File: src/rtl/rotation_sequencer.sv
// rtl/rotation_sequencer.sv - multi-cycle either-direction word rotator with start/busy/done
// One single-bit rotation per clock until the latched amount is used up.
module rotation_sequencer #(
  parameter int WIDTH = 8,
  parameter int CW    = 3
) (
  input  logic             clk,
  input  logic             rst,
  input  logic             start,
  input  logic [WIDTH-1:0] din,
  input  logic [CW-1:0]    amount,
  input  logic             dir,
  output logic             busy,
  output logic             done,
  output logic [WIDTH-1:0] dout
);

  typedef enum logic [1:0] {
    S_IDLE = 2'd0,
    S_ROT  = 2'd1,
    S_FIN  = 2'd2
  } state_t;

  localparam logic [CW-1:0] REM_ONE = {{(CW-1){1'b0}}, 1'b1};

  state_t           state, state_nx;
  logic [WIDTH-1:0] dout_nx;
  logic [CW-1:0]    rem, rem_nx;
  logic             dir_q, dir_nx;

  always_ff @(posedge clk) begin
    if (rst) begin
      state <= S_IDLE;
      dout  <= '0;
      rem   <= '0;
      dir_q <= 1'b0;
    end else begin
      state <= state_nx;
      dout  <= dout_nx;
      rem   <= rem_nx;
      dir_q <= dir_nx;
    end
  end

  always_comb begin
    state_nx = state;
    dout_nx  = dout;
    rem_nx   = rem;
    dir_nx   = dir_q;
    busy     = 1'b0;
    done     = 1'b0;
    case (state)
      S_IDLE: begin
        if (start) begin
          dout_nx  = din;
          rem_nx   = amount;
          dir_nx   = dir;
          state_nx = (amount == '0) ? S_FIN : S_ROT;
        end
      end
      S_ROT: begin
        busy = 1'b1;
        // left: MSB wraps to LSB; right: LSB wraps to MSB
        if (dir_q) begin
          dout_nx = {dout[WIDTH-2:0], dout[WIDTH-1]};
        end else begin
          dout_nx = {dout[0], dout[WIDTH-1:1]};
        end
        rem_nx = rem - REM_ONE;
        if (rem == REM_ONE) begin
          state_nx = S_FIN;
        end
      end
      S_FIN: begin
        busy     = 1'b1;
        done     = 1'b1;
        state_nx = S_IDLE;
      end
      default: begin
        state_nx = S_IDLE;
      end
    endcase
  end

endmodule

File: config.mk
export PLATFORM = ihp-sg13g2
export DESIGN_NAME = rotation_sequencer
export DESIGN_NICKNAME = d
export VERILOG_FILES = /design/src/rtl/rotation_sequencer.sv
export SDC_FILE = /design/constraint.sdc
export NUM_CORES = 1
export LEC_CHECK = 0
export ABC_CLOCK_PERIOD_IN_PS = 1360
export BUFFER_PORTS_ARGS = -buffer_cell sg13g2_buf_4
export CAP_MARGIN = 25
export CORE_AREA = 20 20 83 86
export CTS_CLUSTER_DIAMETER = 40
export CTS_CLUSTER_SIZE = 5
export DETAILED_ROUTE_END_ITERATION = 10
export DIE_AREA = 0 0 103 106
export PLACE_DENSITY = 0.65
export SETUP_SLACK_MARGIN = 0.4
export SYNTH_ARGS = -nofsm -noshare
export SYNTH_HDL_FRONTEND = slang
export SYNTH_SLANG_ARGS = --single-unit
File: constraint.sdc
create_clock -name clk -period 1.36 [get_ports clk]
set_input_delay 0 -clock clk [delete_from_list [all_inputs] [get_ports clk]]
set_output_delay 0 -clock clk [all_outputs]
set_load 0.05 [all_outputs]
======== Word-level counts from Yosys, hierarchy flattened ========
Cells that the tools add are included.
storage, ports and cells
  bits in registers ....................... 14
  latch bits .............................. 0
  memory bits (writable) .................. 0
  bits in read-only memories .............. 0
  input port bits ......................... 15
  word-level logic and storage cells ...... 28
  memories ................................ 0
operators by class
  add/subtract/negate cells ............... 1
  $mul .................................... 0
  divide/modulo/power cells ............... 0
  magnitude comparators ................... 0
  equality and inequality tests ........... 5
  shift operators ......................... 0
  multiplexer cells ....................... 11
  bitwise gates (word level) .............. 0
  reductions and logical operators ........ 7
operators by type and width
  kind                                                                 count
  8-bit 2-to-1 mux                                                     2
  8-bit one-hot mux with 2 select lines                                1
  2-bit 2-to-1 mux                                                     3
  3-bit one-hot mux with 2 select lines                                1
  2-bit AND reduction                                                  3
  2-bit != test (second input constant)                                2
  2-bit one-hot mux with 2 select lines                                1
  3-bit by 1-bit == test with 1-bit output (second input constant)     1
  3-bit zero test                                                      1
  3-bit 2-to-1 mux                                                     1
  3-bit by 1-bit subtractor with 3-bit output (second input constant)  1
  2-bit by 1-bit == test with 1-bit output (second input constant)     1
  2-bit == test (second input constant)                                1
  2-bit zero test                                                      1
  1-bit 2-to-1 mux                                                     2
  2-bit nonzero test                                                   1
  2-bit OR reduction                                                   1

======== Depth between registers and ports, before layout ========
Gate-level depths: netlist (run 1).
  depth after elaboration ................. 4
  mapped depth ............................ 5
  gate-level depth less buffers ........... 4

======== Worst setup path after synthesis (run 1) ========
No wires, ideal clock.
  path kind ............................... register to output
  start point ............................. register state[1]
  end point ............................... output port busy
  arrival ................................. 918 ps
  data required time ...................... 1360 ps
  path slack .............................. 442 ps
  cell stages (with the launch flop) ...... 3
  cell sequence ........................... dfrbpq_1 -> nor2b_1 -> nand2b_1
on the way
  cells in the longest elaborated chain, start to end .. 3
  elaborated cells on any way between the ends .. 4
  classes of those cells .................. eq/ne: 2; mux: 1; reduce/logical: 1
RTL lines
  item                                                                       line  source
  start, declared                                                            26    state_t state, state_nx;
  start signal, assigned                                                     38    state <= state_nx;
  2-bit by 1-bit == test with 1-bit output or 2-bit == test (tied branches)  52    case (state)
  2-bit OR reduction (no line) *                                             -
  1-bit 2-to-1 mux *                                                         52
  end, declared                                                              13    output logic busy,
Every way passes the cells marked *; elsewhere a longest branch is shown, timed or not.

======== Worst setup path after layout (run 1) ========
  start point ............................. register dir_q
  end point ............................... register dout[4]
on the way
  cells in the longest elaborated chain, start to end .. 2
RTL lines
  item                                   line  source
  start, declared                        29    logic dir_q, dir_nx;
  start signal, assigned                 41    dir_q <= dir_nx;
  8-bit 2-to-1 mux                       64    if (dir_q) begin
  8-bit one-hot mux with 2 select lines  52
  end signal, assigned                   39    dout <= dout_nx;
  end, declared                          15    output logic [WIDTH-1:0] dout
No other way between the ends.
A chain may end at the register's enable or synchronous reset.

==> impl_metrics.csv, run 1 <==
group,metric,value,unit
synthesis,avgSynthCellArea,17.3,µm²
clock_network,clk_pin_slew,0.08,ns
synthesis,synth_comb_area_leader,"simple AND/OR/NAND/NOR gates",
global_route,track_usage,4.10,%
run_status,outcome,"finished clean",
floorplanning,die-area,10900,µm²
global_route,antenna_found_initial,0,
clock_network,cts_buffers,3,
global_route,grt_overflow,0,
clock_network,cts_buffer_depth,2,
route,drtIter0Drc,47,
global_route,grt_max_degree,9,
sta,rsz0062_at_grt,"false",
layout,syn_to_final_growth,33.5,%
pwr,seqPwrFrac,61.0,%
synthesis,synthSimpleGateAreaFrac,22.1,%
setup_path,crit_end,"dout[4]",
route,via_per_inst,5.69,
synthesis,yosysWarningCount,1,
clock_network,cts_sinks,14,
sta,setup_violations,0,
sta,finalHoldViolCount,0,
layout,antenna_cells,0,
setup_path,r2r-start,"dir_q",
pwr,p_sw,0.264,mW
pwr,power.leakage,118,nW
floorplanning,rows,16,
setup_path,rrSetupSlack,0.46,ns
worst_hold_path,min_delay_path_depth,3,
global_route,grt_pass1_vias,851,
route,drt_first_pass_iters,4,
layout,nets,151,
synthesis,synth_compound_area_share,13.7,%
sta,hold_ws,0.0130,ns
route,drc,0,
sta,drv_fanout,0,
synthesis,mappedNetlistArea,1520,µm²
placed_design,place_congestion,0.499,
setup_path,start_kind,"register",
global_route,grt_pass1_wl,5030,µm
route,finalWirelength,3060,µm
sta,fin_skew,0.000421,ns
route,vias,762,
route,wl_metal4,40,µm
sta,relSlewSlack,92.9,%
setup_path,startpoint,"dir_q",
synthesis,synth-seq-cells,14,
synthesis,synth-xor-area-share,0.954,%
pwr,p_per_area,517,nW/µm²
setup_path,cp.arrival,0.96,ns
flow_run,drv_cap,0,
pwr,p_clk_share,12.3,%
sta,finalCritPeriodShare,66.1,%
floorplanning,ios,25,
floorplanning,nWellTaps,0,
layout,drive_gt1_share,28.4,%
pwr,p_sw_share,25.2,%
route,dr_wl_metal3,1390,µm
floorplanning,start_util,40.3,%
route,ant_nets,0,
setup_path,crit_fanout,8,
pwr,p_int,0.786,mW
synthesis,ys_types,22,
pwr,pwr-share-comb,26.7,%
sta,fin_ws,0.461,ns
clock_network,cts_tree,"done",
sta,finalMaxSlewViolations,0,
setup_path,cp_data_required_time,1.42,ns
synthesis,synth_mux_area_share,11.9,%
clock_network,h-tree-depth,1,
sta,worst_pin_slew,0.178,ns
setup_path,r2r_end,"dout[4]",
sta,min_period,0.899,ns
floorplanning,design.core.area,3770,µm²
floorplanning,die-width,103,µm
synthesis,synth_seq_area_share,45.1,%
synthesis,synth_cells,88,
floorplanning,die_y,106,µm
placed_design,dpl.hpwl,2460,µm
setup_path,reg2reg_depth,4,
sta,fin_tns_setup,0,ns
setup_path,setup.worst_path.end_class,"register",
pwr,vdd_drop_max,4.08,mV
route,wl_metal2,1630,µm
setup_path,critPathKind,"register to register",
worst_hold_path,hold_class,"input port to register",
placed_design,place_ws,0.326,ns
clock_network,clockRootBuffer,"buf_2",
route,wl_per_cell,22.8,µm
placed_design,io_buffers,24,
clock_network,clock_latency,0.17,ns
sta,clock.fmax,1110,MHz
-- cell usage in the layout, fill, tap and decap left out --
cell and count:
nand3_1 2, or2_2 1, nor2b_2 1, o21ai_1 3, nand2_2 1, nor2b_1 2
nor3_2 1, a21oi_1 4, tiehi 14, a221oi_1 9, and3_1 1, nor2_1 10
dfrbpq_1 13, nor2_2 2, nor3_1 7, dfrbpq_2 1, buf_4 24, buf_1 4
dlygate4sd3_1 3, mux2_1 10, a21oi_2 1, inv_1 2, nand2b_1 5, buf_2 6
nand2_1 6, xor2_1 1
-- final cells by class --
class	instances	area (µm²)
clock buffer	3	27.2
multi-input combinational	67	751
sequential	14	688
tie	14	102
inverter	2	10.9
fill	225	1740
timing repair buffer	34	454
-- timing repair --
action | CTS | global route
pin swaps | 0 | 1
gates resized for setup | 4 | 2
hold endpoints to repair | 6 | 0
endpoints found under the setup margin | 9 | 5
hold buffers | 3 | 0
setup buffers | 1 | 1
-- sequential cells by signal, indices dropped and copies added, names as in the netlist --
register	count
dir_q	1
dout	8
rem	3
state	2
-- per-layer routing --
metal	vias to the layer above	share of wire [%]	GRT usage, %
Metal5	-	0	0
Metal4	0	1.3	0
Metal3	18	45	6.52
Metal2	338	53	10.5
Metal1	406	-	-
-- stage by stage --
stage          util (%)  instances  area (µm²)  power [mW]
2_1_floorplan         -        101        1620       0.839
3_3_place_gp       51.0        126        1920       0.916
3_5_place_dp       51.0        126        1920       0.920
4_1_cts            53.4        133        2010        1.05
5_1_grt            53.8        134        2030        1.09
6_report           53.8        134        2030        1.05
-- cells in the mapped netlist (all sizes together) --
cell	instances	share of area (%)
nand3	2	1.2
nand2	7	3.6
xor2	1	0.95
o21ai	3	1.8
nor3	8	4.8
nor2	12	6.0
tiehi	1	0.48
a221oi	9	8.6
buf	4	5.1
or2	1	0.72
inv	2	0.72
nor2b	3	2.0
and3	1	0.83
dfrbpq	14	45
a21oi	5	3.3
nand2b	5	3.0
mux2	10	12
-- cells by family (layout without fill, tap and decap cells) --
| kind of cell | Yosys count | count (layout) |
|---|---|---|
| and+or+nand+nor | 39 | 39 |
| DFF | 14 | 14 |
| buffers and inverters | 6 | 39 |
| muxes | 10 | 10 |
| other | 1 | 14 |
| AOI/OAI and AO/OA | 17 | 17 |
| xor gates and xnor gates | 1 | 1 |
-- worst min path at each step --
stage                from  endpoint  slack (ns)
floorplan             rst   dout[1]        0.06
global placement      rst  state[0]        0.16
detailed placement    rst  state[0]        0.16
CTS                 start     dir_q        0.01
global route        start     dir_q        0.02
finish              start     dir_q        0.01
-- worst max-delay path, cell delays in order, from the launching register on --
cell	delay [ns]
dfrbpq_1	0.21
buf_2	0.15
mux2_1	0.18
a221oi_1	0.17
nor3_2	0.07
-- power groups by stage --
stage / clock network [mW] / logic [mW] / registers, mW
finish: 0.129 / 0.280 / 0.641
floorplan: 0 / 0.152 / 0.686
global placement: 0 / 0.265 / 0.651
CTS: 0.130 / 0.278 / 0.641
global route: 0.141 / 0.304 / 0.645
detailed placement: 0 / 0.268 / 0.653
No activity file was read; power rests on OpenSTA's default activity.
==> inputs of run 2 (changes only) <==
Settings changed: ABC_AREA set to 1, ABC_CLOCK_PERIOD_IN_PS 1360 to 800, PLACE_DENSITY 0.65 to 0.68.
Clock period 1.36 ns to 0.8 ns, I/O delays scaled along.
==> impl_metrics.csv, run 2 <==
group,metric,value,unit
layout,drive_gt1_share,34.5,%
pwr,fin_total_pwr,1.95,mW
layout,nets,193,
synthesis,synth.area.top_cells,"dfrbpq_1 44%, a21oi_1 16%, o21ai_1 14%, inv_1 5.6%, nand2_1 4.7%",
layout,final_cell_mix,"24 x o21ai_1, 23 x a21oi_1, 18 x buf_1",
sta,drv_fanout,0,
flow_run,drv_cap,0,
synthesis,ys.flop_type,"dfrbpq_1",
global_route,grt_pass1_wl,5880,µm
route,ant_nets,0,
sta,fin_skew,0.000714,ns
route,dr_wl_metal3,1410,µm
placed_design,dpl.hpwl,2710,µm
sta,finalMaxSlewViolations,0,
sta,hold_ws,-0.0453,ns
clock_network,cts_tree,"done",
route,drc,0,
pwr,p_int,1.42,mW
route,via_per_inst,5.20,
route,vias,920,
sta,finalCritPeriodShare,108,%
global_route,antenna_found_initial,0,
sta,min_period,0.868,ns
run_status,outcome,"finished with violations",
setup_path,critPathKind,"register to output port",
placed_design,io_buffers,24,
floorplanning,die-area,10900,µm²
clock_network,cts_buffers,3,
worst_hold_path,hold_class,"input port to register",
placed_design,place_area,2050,µm²
floorplanning,start_util,41.1,%
floorplanning,rows,16,
synthesis,synth_top_area_share,44.2,%
floorplanning,design.core.area,3770,µm²
pwr,p_sw_share,27.0,%
clock_network,clk_pin_slew,0.08,ns
synthesis,synth_commonest_cells,"27 x a21oi_1, 24 x o21ai_1, 16 x inv_1",
layout,final_cell_area,2360,µm²
synthesis,synth_area_leader_cell,"dfrbpq_1",
sta,setup_violations,14,
global_route,track_usage,4.97,%
sta,fin_ws,-0.0678,ns
synthesis,synth_seq_area_share,44.2,%
pwr,pwr-share-comb,31.1,%
setup_path,cp_data_required_time,0.80,ns
clock_network,clockRootBuffer,"buf_2",
floorplanning,die_y,106,µm
route,wl_metal2,2160,µm
sta,finalHoldViolCount,4,
pwr,seqPwrFrac,56.8,%
layout,top_register,"dout",
sta,clock.fmax,1150,MHz
setup_path,crit_fanout,3,
route,wl_metal4,89,µm
floorplanning,ios,25,
global_route,grt_pass1_vias,945,
route,drt_first_pass_iters,4,
clock_network,h-tree-depth,1,
route,topRoutingLayerUsed,"Metal4",
pwr,p_clk_share,12.0,%
pwr,power.leakage,108,nW
clock_network,cts_sinks,14,
synthesis,synth-seq-cells,14,
setup_path,cp.arrival,0.87,ns
layout,reg.largest.list,"dout x8, rem x3, state x2",
floorplanning,die-width,103,µm
floorplanning,nWellTaps,0,
pwr,p_sw,0.526,mW
sta,rsz0062_at_grt,"true",
sta,relSlewSlack,93.2,%
layout,final_common_cell,"o21ai_1",
run_status,violations,"negative hold slack, negative setup slack",
pwr,vdd_drop_max,8.78,mV
route,finalWirelength,3660,µm
route,drtIter0Drc,52,
synthesis,avgSynthCellArea,13.9,µm²
global_route,grt_max_degree,9,
route,wl_per_cell,20.7,µm
sta,worst_pin_slew,0.172,ns
synthesis,yosysWarningCount,1,
setup_path,start_kind,"register",
setup_path,setup.worst_path.end_class,"output port",
synthesis,mappedNetlistArea,1550,µm²
layout,syn_to_final_growth,52.2,%
placed_design,place_congestion,0.482,
global_route,grt_overflow,0,
layout,antenna_cells,0,
pwr,p_per_area,826,nW/µm²
layout,largest_reg_flops,8,
clock_network,cts_buffer_depth,2,
synthesis,synth.most_common_cell,"a21oi_1",
synthesis,ys_types,20,
synthesis,synth_cells,112,
clock_network,clock_latency,0.18,ns
-- run 2: cell types whose count changed in the layout (fill, tap and decap cells not counted), moves of 5 or more --
cell      previous run  this run
dfrbpq_2             1        10
nor3_1               7         1
buf_8                0        12
a21oi_1              4        23
buf_1                4        18
o21ai_1              3        24
nor2_1              10         3
dfrbpq_1            13         4
mux2_1              10         0
inv_1                2        15
a221oi_1             9         0
buf_4               24        15
buf_2                6        11
-- run 2: metal layers --
layer / GRT usage, % / vias to the layer above
Metal1: - / 502
Metal5: 0 / -
Metal4: 0 / 0
Metal2: 14.7 / 402
Metal3: 6.48 / 16
-- run 2: final timing paths --
kind / start / slack [ns] / end / cells after the start
max: state[0] / -0.07 / busy / 5
min: rst / -0.05 / rem[2] / 2
max reg2reg: state[0] / -0.05 / rem[1] / 7
min reg2reg: rem[2] / 0.34 / rem[2] / 2
-- run 2: power by group through the flow --
stage	Sequential [mW]	Combinational [mW]	Clock, mW
floorplan	1.18	0.228	0
global placement	1.11	0.465	0
detailed placement	1.11	0.471	0
CTS	1.11	0.547	0.241
global route	1.11	0.657	0.262
finish	1.11	0.606	0.235
-- run 2: through the flow --
stage / setup WS (ns) / hold WS (ns) / setup TNS (ns) / utilization, % / instances
floorplan: -0.00945 / 0.0527 / -0.0689 / - / 125
detailed placement: -0.00944 / 0.150 / -0.0414 / 54.2 / 157
CTS: -0.0151 / -0.0456 / -0.0658 / 59.6 / 172
finish: -0.0678 / -0.0453 / -0.330 / 62.5 / 177
global placement: 0.0155 / 0.145 / 0 / 54.2 / 157
global route: -0.105 / -0.0562 / -1.14 / 62.5 / 177
-- run 2: kinds of logic after synthesis --
group                  synth area share, %
other                                0.468
buffers and inverters                 12.4
AOI/OAI and AO/OA                     29.8
and+or+nand+nor                       13.1
DFF                                   44.2
-- run 2: worst max-delay path, stage by stage, from the launching register on --
cell and delay [ns]:
dfrbpq_2 0.24, buf_1 0.10, buf_8 0.08, nor2_2 0.03
nand2b_1 0.12, buf_8 0.12
-- run 2: final cells by class --
cell class / instances / area [µm²]
Timing Repair Buffer: 52 / 697
Clock buffer: 4 / 34.5
Tie cell: 14 / 102
Multi-Input combinational cell: 74 / 695
Sequential cell: 14 / 704
Fill cell: 201 / 1410
Inverter: 19 / 129
-- run 2: what timing repair did --
| item | CTS | global route |
|---|---|---|
| gates resized for setup | 21 | 9 |
| endpoints found under the hold margin | 4 | 4 |
| setup buffers | 11 | 5 |
| pin swaps | 3 | 3 |
| setup endpoints to repair | 24 | 24 |
==> inputs of run 3 (changes only) <==
Settings changed: GPL_TIMING_DRIVEN set to 0.
==> impl_metrics.csv, run 3 (synthesis gave the netlist of run 2 again) <==
group,metric,value,unit
run_status,outcome,"finished with violations",
run_status,violations,"negative hold slack, negative setup slack",
setup_path,cp_cell_sequence,"inv_8, nor2_2, inv_4, nand2_2, buf_8, buf_1, o21ai_1, a21oi_1",
global_route,grt_max_degree,9,
setup_path,cp_data_required_time,0.86,ns
flow_run,drv_cap,0,
sta,worst_pin_slew,0.185,ns
sta,finalHoldViolCount,4,
pwr,fin_total_pwr,2.05,mW
clock_network,clk_pin_slew,0.08,ns
layout,final_cell_mix,"24 x o21ai_1, 19 x a21oi_1, 17 x buf_4",
setup_path,crit_fanout,4,
pwr,power.leakage,102,nW
sta,clock.fmax,1130,MHz
route,vias,911,
placed_design,io_buffers,24,
route,drtIter0Drc,33,
sta,rsz0062_at_grt,"true",
clock_network,clockRootBuffer,"buf_2",
sta,fin_ws,-0.0851,ns
layout,final_common_cell,"o21ai_1",
clock_network,h-tree-depth,1,
clock_network,clock_latency,0.18,ns
layout,syn_to_final_growth,63.6,%
worst_hold_path,min_delay_path_depth,2,
placed_design,place_congestion,0.493,
floorplanning,rows,16,
setup_path,crit_family,"flip-flops",
setup_path,cp.arrival,0.94,ns
clock_network,cts_buffers,3,
global_route,grt_pass1_vias,908,
setup_path,path_depth,8,
route,drc,0,
global_route,use_metal3,6.85,%
setup_path,setup.worst_path.end_class,"register",
route,finalWirelength,3640,µm
layout,final_cell_area,2540,µm²
pwr,vdd_drop_max,9.21,mV
placed_design,place_area,2040,µm²
sta,min_period,0.885,ns
clock_network,cts_sinks,14,
worst_hold_path,hold_class,"input port to register",
layout,largest_reg_flops,8,
clock_network,cts_tree,"done",
global_route,metal2_usage,13.3,%
floorplanning,design.core.area,3770,µm²
setup_path,critPathKind,"register to register",
layout,antenna_cells,0,
floorplanning,die-area,10900,µm²
global_route,grt_overflow,0,
layout,drive_gt1_share,39.5,%
global_route,grt-busiest-layer,"Metal2",
global_route,use_metal4,0,%
route,ant_nets,0,
setup_path,cpPeakStageDelay,0.24,ns
layout,top_register,"dout",
route,via_per_inst,5.15,
floorplanning,ios,25,
sta,finalCritPeriodShare,111,%
floorplanning,die-width,103,µm
route,drt_first_pass_iters,4,
floorplanning,nWellTaps,0,
floorplanning,die_y,106,µm
sta,setup_violations,16,
setup_path,crit_buf_inv,4,
floorplanning,start_util,41.1,%
pwr,p_per_area,807,nW/µm²
sta,finalMaxSlewViolations,0,
sta,relSlewSlack,92.6,%
setup_path,worst_path_max_delay_cell,"dfrbpq_2",
layout,reg.largest.list,"dout x8, rem x3, state x2",
placed_design,dpl.hpwl,2580,µm
setup_path,start_kind,"register",
global_route,track_usage,4.80,%
layout,seq_area,704,µm²
clock_network,cts_buffer_depth,2,
route,wl_per_cell,20.5,µm
layout,multi_input_area,717,µm²
layout,nets,193,
global_route,antenna_found_initial,0,
sta,hold_ws,-0.0499,ns
setup_path,reg2reg_depth,8,
global_route,grt_pass1_wl,5750,µm
sta,drv_fanout,0,
layout,fillers,187,
sta,fin_skew,0.00254,ns
-- run 3: cell types whose count changed in the layout (fill, tap and decap cells not counted), moves of 2 or more --
cell,before,now
a21oi_1,23,19
a21oi_2,4,8
buf_1,18,15
buf_16,0,2
buf_2,11,6
buf_4,15,17
buf_8,12,16
-- run 3: final timing paths --
check | from | to | slack, ns
worst max register to register | state[0] | dout[7] | -0.09
worst min register to register | rem[2] | rem[2] | 0.33
worst max-delay path | state[0] | dout[7] | -0.09
worst min-delay path | rst | state[0] | -0.05
-- run 3: per-stage QoR --
step	TNS (ns)	hold WS, ns	cells	utilization, %	setup slack, ns
floorplan	-0.0689	0.0527	125	-	-0.00945
global route	-1.85	-0.0650	177	67.3	-0.142
CTS	-0.732	-0.0514	172	63.9	-0.0842
detailed placement	-2.90	0.148	153	54.0	-0.297
finish	-0.956	-0.0499	177	67.3	-0.0851
global placement	-1.27	0.143	149	53.2	-0.132
-- run 3: layout make-up --
class | instances | share of cell area [%]
clock buffers | 4 | 1.36
plain buffers | 4 | 2.72
flip-flops and latches | 14 | 27.7
inverters | 19 | 5.43
tie cells | 14 | 4.00
multi-input cells | 74 | 28.2
repair buffers | 48 | 30.5
-- run 3: layer usage --
| metal | vias up | routed length (µm) |
|---|---|---|
| Metal5 | - | 0 |
| Metal4 | 0 | 108 |
| Metal3 | 22 | 1490 |
| Metal2 | 389 | 2040 |
| Metal1 | 500 | - |
-- run 3: repair_timing --
item                                   CTS  global route
endpoints found under the hold margin    4             4
gates resized for setup                 35            13
setup buffers                           15             5
pin swaps                                6             7
setup endpoints to repair               24            24
-- run 3: worst reg2reg max path: stages, from the launching register on --
cell and delay, ns:
dfrbpq_2 0.24, inv_8 0.03, nor2_2 0.08, inv_4 0.05
nand2_2 0.06, buf_8 0.09, buf_1 0.07, o21ai_1 0.06
a21oi_1 0.08
-- run 3: report_power, final --
group          internal (mW)  switching (mW)  total [mW]
clock                 0.0897           0.146       0.235
combinational          0.361           0.341       0.702
sequential              1.05          0.0607        1.11
total                   1.50           0.548        2.05
